`config.mk`:
```
export PLATFORM = asap7
export DESIGN_NAME = uart_rx_fifo
export DESIGN_NICKNAME = d
export VERILOG_FILES = /design/src/rtl/uart_pkg.sv /design/src/rtl/uart_fifo_mem.sv /design/src/rtl/uart_rx_fifo.sv
export SDC_FILE = /design/constraint.sdc
export NUM_CORES = 1
export LEC_CHECK = 0
export BUFFER_PORTS_ARGS = -buffer_cell BUFx2_ASAP7_75t_R
export CORE_ASPECT_RATIO = 1.75
export CORE_MARGIN = 3
export CORE_UTILIZATION = 45
export CORNER = TC
export CTS_BUF_LIST = BUFx8_ASAP7_75t_R
export DETAILED_ROUTE_END_ITERATION = 10
export MAX_ROUTING_LAYER = M5
export PLACE_DENSITY = 0.69
export SLEW_MARGIN = 40
export SYNTH_ARGS = -nofsm -noshare
export SYNTH_HDL_FRONTEND = slang
export SYNTH_HIERARCHICAL = 1
export SYNTH_MINIMUM_KEEP_SIZE = 0
export SYNTH_SLANG_ARGS = --single-unit
```
`constraint.sdc`:
```
# times in ps, capacitances in fF
create_clock -name clk -period 390 [get_ports clk]
set_input_delay 39 -clock clk [delete_from_list [all_inputs] [get_ports clk]]
set_output_delay 39 -clock clk [all_outputs]
set_load 1 [all_outputs]
```
`src/rtl/uart_pkg.sv`:
```
// Shared types and defaults for the UART receive-side FIFO.
// Holds ingress state encodings, default geometry and statistics counter widths.
package uart_pkg;

  localparam int DATA_WIDTH_DEF = 8;
  localparam int DEPTH_LOG2_DEF = 4;
  localparam int RX_BYTE_CNT_W  = 16;
  localparam int DROP_CNT_W     = 8;

  typedef enum logic [0:0] {
    S_IDLE     = 1'b0,
    S_WAIT_CLR = 1'b1
  } ingress_state_t;

  function automatic logic [RX_BYTE_CNT_W-1:0] sat_inc_rx(input logic [RX_BYTE_CNT_W-1:0] v);
    return (&v) ? v : v + RX_BYTE_CNT_W'(1);
  endfunction

  function automatic logic [DROP_CNT_W-1:0] sat_inc_drop(input logic [DROP_CNT_W-1:0] v);
    return (&v) ? v : v + DROP_CNT_W'(1);
  endfunction

endpackage

```
`src/rtl/uart_fifo_mem.sv`:
```
// Register-array storage for the receive FIFO.
// Synchronous write port, asynchronous read port (enables first-word fall-through).
module uart_fifo_mem
  import uart_pkg::*;
#(
  parameter int DATA_WIDTH = DATA_WIDTH_DEF,
  parameter int DEPTH_LOG2 = DEPTH_LOG2_DEF
) (
  input  logic                  clk,
  input  logic                  wr_en,
  input  logic [DEPTH_LOG2-1:0] wr_addr,
  input  logic [DATA_WIDTH-1:0] wr_data,
  input  logic [DEPTH_LOG2-1:0] rd_addr,
  output logic [DATA_WIDTH-1:0] rd_data
);

  localparam int DEPTH = 1 << DEPTH_LOG2;

  logic [DATA_WIDTH-1:0] mem [DEPTH];

  // Contents are don't-care after reset; the top masks the read while empty.
  always_ff @(posedge clk) begin
    if (wr_en) mem[wr_addr] <= wr_data;
  end

  assign rd_data = mem[rd_addr];

endmodule

```
`src/rtl/uart_rx_fifo.sv`:
```
// Receive buffer between the UART receiver and the consumer: ready/ack ingress, FWFT pop.
// Optional UART_RX_FIFO_STATS_EN adds saturating accepted-byte and dropped-byte counters.
//
//   state      | meaning
//   S_IDLE     | waiting for rx_ready; capture (push or drop) and ack on the edge it is seen
//   S_WAIT_CLR | ack already pulsed; hold until receiver drops rx_ready
module uart_rx_fifo
  import uart_pkg::*;
#(
  parameter int DATA_WIDTH = DATA_WIDTH_DEF,
  parameter int DEPTH_LOG2 = DEPTH_LOG2_DEF
) (
  input  logic                    clk,
  input  logic                    reset,
  input  logic [DATA_WIDTH-1:0]   rx_data,
  input  logic                    rx_ready,
  output logic                    rx_ack,
  output logic [DATA_WIDTH-1:0]   rd_data,
  output logic                    rd_valid,
  input  logic                    rd_en,
  output logic [DEPTH_LOG2:0]     count,
  output logic                    full,
  output logic                    overflow,
  input  logic                    clr_overflow
`ifdef UART_RX_FIFO_STATS_EN
  ,
  output logic [RX_BYTE_CNT_W-1:0] rx_byte_cnt,
  output logic [DROP_CNT_W-1:0]    drop_cnt
`endif
);

  localparam int                DEPTH     = 1 << DEPTH_LOG2;
  localparam logic [DEPTH_LOG2:0] DEPTH_CNT = (DEPTH_LOG2 + 1)'(DEPTH);

  ingress_state_t          state;
  ingress_state_t          state_nxt;
  logic                    ack_nxt;
  logic                    push_req;
  logic                    pop;
  logic                    wr_ok;
  logic                    drop;
  logic [DEPTH_LOG2-1:0]   wr_ptr;
  logic [DEPTH_LOG2-1:0]   rd_ptr;
  logic [DATA_WIDTH-1:0]   mem_rd_data;

  always_ff @(posedge clk) begin
    if (!reset) begin
      state  <= S_IDLE;
      rx_ack <= 1'b0;
    end else begin
      state  <= state_nxt;
      rx_ack <= ack_nxt;
    end
  end

  always_comb begin
    state_nxt = state;
    ack_nxt   = 1'b0;
    push_req  = 1'b0;
    case (state)
      S_IDLE: begin
        if (rx_ready) begin
          push_req  = 1'b1;
          ack_nxt   = 1'b1;
          state_nxt = S_WAIT_CLR;
        end
      end
      S_WAIT_CLR: begin
        if (!rx_ready) state_nxt = S_IDLE;
      end
      default: state_nxt = S_IDLE;
    endcase
  end

  assign rd_valid = (count != '0);
  assign full     = (count == DEPTH_CNT);
  assign pop      = rd_en & rd_valid;
  // A same-edge pop frees the slot, so a push into a full FIFO still lands.
  assign wr_ok    = push_req & (~full | pop);
  assign drop     = push_req & full & ~pop;

  always_ff @(posedge clk) begin
    if (!reset) begin
      wr_ptr <= '0;
      rd_ptr <= '0;
      count  <= '0;
    end else begin
      if (wr_ok) wr_ptr <= wr_ptr + DEPTH_LOG2'(1);
      if (pop)   rd_ptr <= rd_ptr + DEPTH_LOG2'(1);
      case ({wr_ok, pop})
        2'b10:   count <= count + (DEPTH_LOG2 + 1)'(1);
        2'b01:   count <= count - (DEPTH_LOG2 + 1)'(1);
        default: count <= count;
      endcase
    end
  end

  always_ff @(posedge clk) begin
    if (!reset)            overflow <= 1'b0;
    else if (drop)         overflow <= 1'b1;
    else if (clr_overflow) overflow <= 1'b0;
  end

  uart_fifo_mem #(
    .DATA_WIDTH (DATA_WIDTH),
    .DEPTH_LOG2 (DEPTH_LOG2)
  ) u_mem (
    .clk     (clk),
    .wr_en   (wr_ok),
    .wr_addr (wr_ptr),
    .wr_data (rx_data),
    .rd_addr (rd_ptr),
    .rd_data (mem_rd_data)
  );

  assign rd_data = rd_valid ? mem_rd_data : '0;

`ifdef UART_RX_FIFO_STATS_EN
  always_ff @(posedge clk) begin
    if (!reset) begin
      rx_byte_cnt <= '0;
      drop_cnt    <= '0;
    end else begin
      if (wr_ok) rx_byte_cnt <= sat_inc_rx(rx_byte_cnt);
      if (drop)  drop_cnt    <= sat_inc_drop(drop_cnt);
    end
  end
`endif

endmodule

```
==> metrics <==
Max Slew Vio Count=0; total length of routed wires=2.04 mm; critical path class=flip-flop to primary output; clk_skew=3.82 ps; arrival time at the worst endpoint=346 ps; critical path launch point type=flip-flop; total of flip-flops plus latches after synthesis=144; cell type with the highest aggregate area in the netlist=DFFHQNx1_ASAP7_75t_R; final setup violating endpoints=0; most frequent CP cell=AND2x2_ASAP7_75t_R; cell-by-cell trace of the critical path=INVx4 > BUFx8 > OA211x2 > OA33x2 > AND2x2 > AND2x2 > BUFx2; Mapped Nets=810; gp weighted congestion=0.576; Tcrit/Tclk final=0.988; post-layout util=0.488; Async S/R FF share, synth=0; Clock Sinks=144; Crit-path slowest cell=DFFHQNx1_ASAP7_75t_R; count of yosys warnings during synthesis=33; worst min path class=input pin to flip-flop; worst voltage drop across the vdd grid=4100 µV; power density of the placed cells=12900 nW/µm²; area share of the largest cell type after synthesis=0.407; Distinct cells, synth=36; nets=820; area delta synth->final=6.26%; ranking of synthesized cells by area=DFFHQNx1_ASAP7_75t_R (41%), NAND2x1_ASAP7_75t_R (14%), OA21x2_ASAP7_75t_R (9.6%), OA211x2_ASAP7_75t_R (7.5%), BUFx6f_ASAP7_75t_R (3.8%); Hold Fails Final Rpt=0; most common cell in the synthesized netlist=NAND2x1_ASAP7_75t_R; crit-path max cell delay=64 ps; Max Fanout on Critical Path=26; most frequent cells after synthesis=NAND2x1_ASAP7_75t_R (171), DFFHQNx1_ASAP7_75t_R (144), OA21x2_ASAP7_75t_R (97); maximum number of pins on one net before global-route repair=53; Avg Synthesized Cell Area=0.130 µm²; share of layout cells above drive strength 1=0.382; worst path bufs/invs=3; total of fill cells in the finished design=1166; number of top-level pins=30; Buffers on Ports=29; count of mapped cells out of synthesis=795; register area share after synthesis=0.407; H-tree depth=4; final total negative setup slack=0 ps; post-route cell area=110 µm²; total via count after detailed routing=6452; Placed Area=104 µm²; Fmax achieved=2590 MHz; Top delay family on crit path=buffers and inverters; unrepaired setup endpoints after global routing=true; Leakage Power=104 nW; clk slew on worst S/H paths=16 ps; post-synthesis cell area=103 µm²; number of global-route vias before repair=5979; first drt pass iteration count=6; Power, Total=0.00141 W; hpwl dp=1.30 mm; Multi-input gate area=49.4 µm²; Worst EP required=351 ps; Slew @ Worst Pin=87.8 ps; run status=complete, no violations; Clock Latency Late Sink=63 ps; Chip Width=17.4 µm; post-detailed-route wirelength per cell=2.12 µm; row count=73; initial core utilization=0.459; clock buffer depth=2; TritonCTS clock tree=built; grt ovf=0; Detailed Route Iter0 Violations=129; worst slew margin relative to its limit=0.725; placeable core area=225 µm²; wire length of the first global-routing pass=3.06 mm; die area=454 µm²; final critical-path required period=385 ps; total track usage=0.0693; post-detailed-route via-to-cell ratio=6.71; Diodes inserted=0; detailed-route DRC error count=0; dominant synthesized flop cell=DFFHQNx1_ASAP7_75t_R; root buffer cell=BUFx8_ASAP7_75t_R; Max Cap Violations=0; number of nets with antenna violations after routing=0; CTS Buf Count=17; endpoint type of the worst setup path=primary output; Die Y-Extent=26.0 µm; sequential cell area in the final layout=42.0 µm²
-- power breakdown --
part / switching (W) / total [W] / internal (W) / leakage (nW)
Clock: 0.000154 / 0.000334 / 0.000179 / 5.29
Combinational: 0.000215 / 0.000497 / 0.000283 / 67.6
Sequential: 0.0000456 / 0.000580 / 0.000534 / 31.2
-- layer usage --
layer  track usage  part of all wire  vias up  wire, µm
M3           0.119              0.54      197      1100
M6               -                 0        0         0
M2           0.100              0.37     3580       763
M4          0.0197             0.068       26       138
M1               -                 -     2649         -
M7               -                 0        -         0
M5          0.0161             0.019        0        39
-- through the flow --
stage / instances / setup slack (ps) / hold WS [ps]
after floorplan: 795 / 65.7 / 40.9
after global placement: 925 / 45.1 / 64.7
after detailed placement: 925 / 46.0 / 64.8
after CTS: 957 / 3.24 / 10.6
after global routing: 962 / -5.47 / 11.8
final: 962 / 4.64 / 14.1
-- layout make-up --
class / instances / area share
clock buffers: 20 / 0.0319
clock inverters: 10 / 0.00532
inverters: 90 / 0.0370
multi-input cells: 495 / 0.450
flip-flops and latches: 144 / 0.383
well taps: 146 / 0.0388
repair buffers: 57 / 0.0535
-- final timing paths --
kind | cells past startpoint | slack, ps | end | startpoint
setup / recovery | 7 | 5 | rd_data[0] | rd_ptr[1]
hold / removal | 2 | 14 | wr_ptr[2] | reset
setup reg to reg | 8 | 48 | count[4] | count[3]
hold reg to reg | 1 | 64 | rx_ack | state
-- cell families after synthesis --
family / share of synthesized area
AOI/OAI and AO/OA: 0.227
DFF: 0.407
buffers and inverters: 0.114
and+or+nand+nor: 0.242
adders and majority gates: 0.00396
xor gates and xnor gates: 0.00636
-- what timing repair did --
action                                  in CTS  in global routing
endpoints found under the hold margin        1                  0
setup buffers                                1                  0
gates resized for setup                      5                 17
pin swaps                                    0                  6
hold buffers                                 1                  0
cloned                                       0                  5
endpoints found under the setup margin       8                  8
-- flip-flops by register name, indices dropped and copies added (netlist names) --
signal / count
count: 5
overflow: 1
rd_ptr: 4
rx_ack: 1
state: 1
u_mem/mem: 128
wr_ptr: 4
-- worst reg2reg max path: stages (launching register included) --
cell and delay [ps]:
DFFHQNx1_ASAP7_75t_R 72, AND5x2_ASAP7_75t_R 57, NOR3x2_ASAP7_75t_R 27, FAx1_ASAP7_75t_R 44, NAND3x1_ASAP7_75t_R 16, OR4x1_ASAP7_75t_R 38
OA31x2_ASAP7_75t_R 28, XNOR2x2_ASAP7_75t_R 28, AND2x2_ASAP7_75t_R 19
-- placed cells by master (no fill, tap or decap), types with 14 or more instances in the layout --
| master | count |
|---|---|
| OA211x2_ASAP7_75t_R | 66 |
| BUFx8_ASAP7_75t_R | 22 |
| AO21x1_ASAP7_75t_R | 25 |
| NAND2x1_ASAP7_75t_R | 171 |
| INVx1_ASAP7_75t_R | 89 |
| BUFx2_ASAP7_75t_R | 30 |
| AND3x1_ASAP7_75t_R | 14 |
| BUFx3_ASAP7_75t_R | 17 |
| NOR2x1_ASAP7_75t_R | 33 |
| OA33x2_ASAP7_75t_R | 16 |
| AND2x2_ASAP7_75t_R | 24 |
| DFFHQNx1_ASAP7_75t_R | 144 |
| OA21x2_ASAP7_75t_R | 97 |
Power figures use the tool's default switching activity.
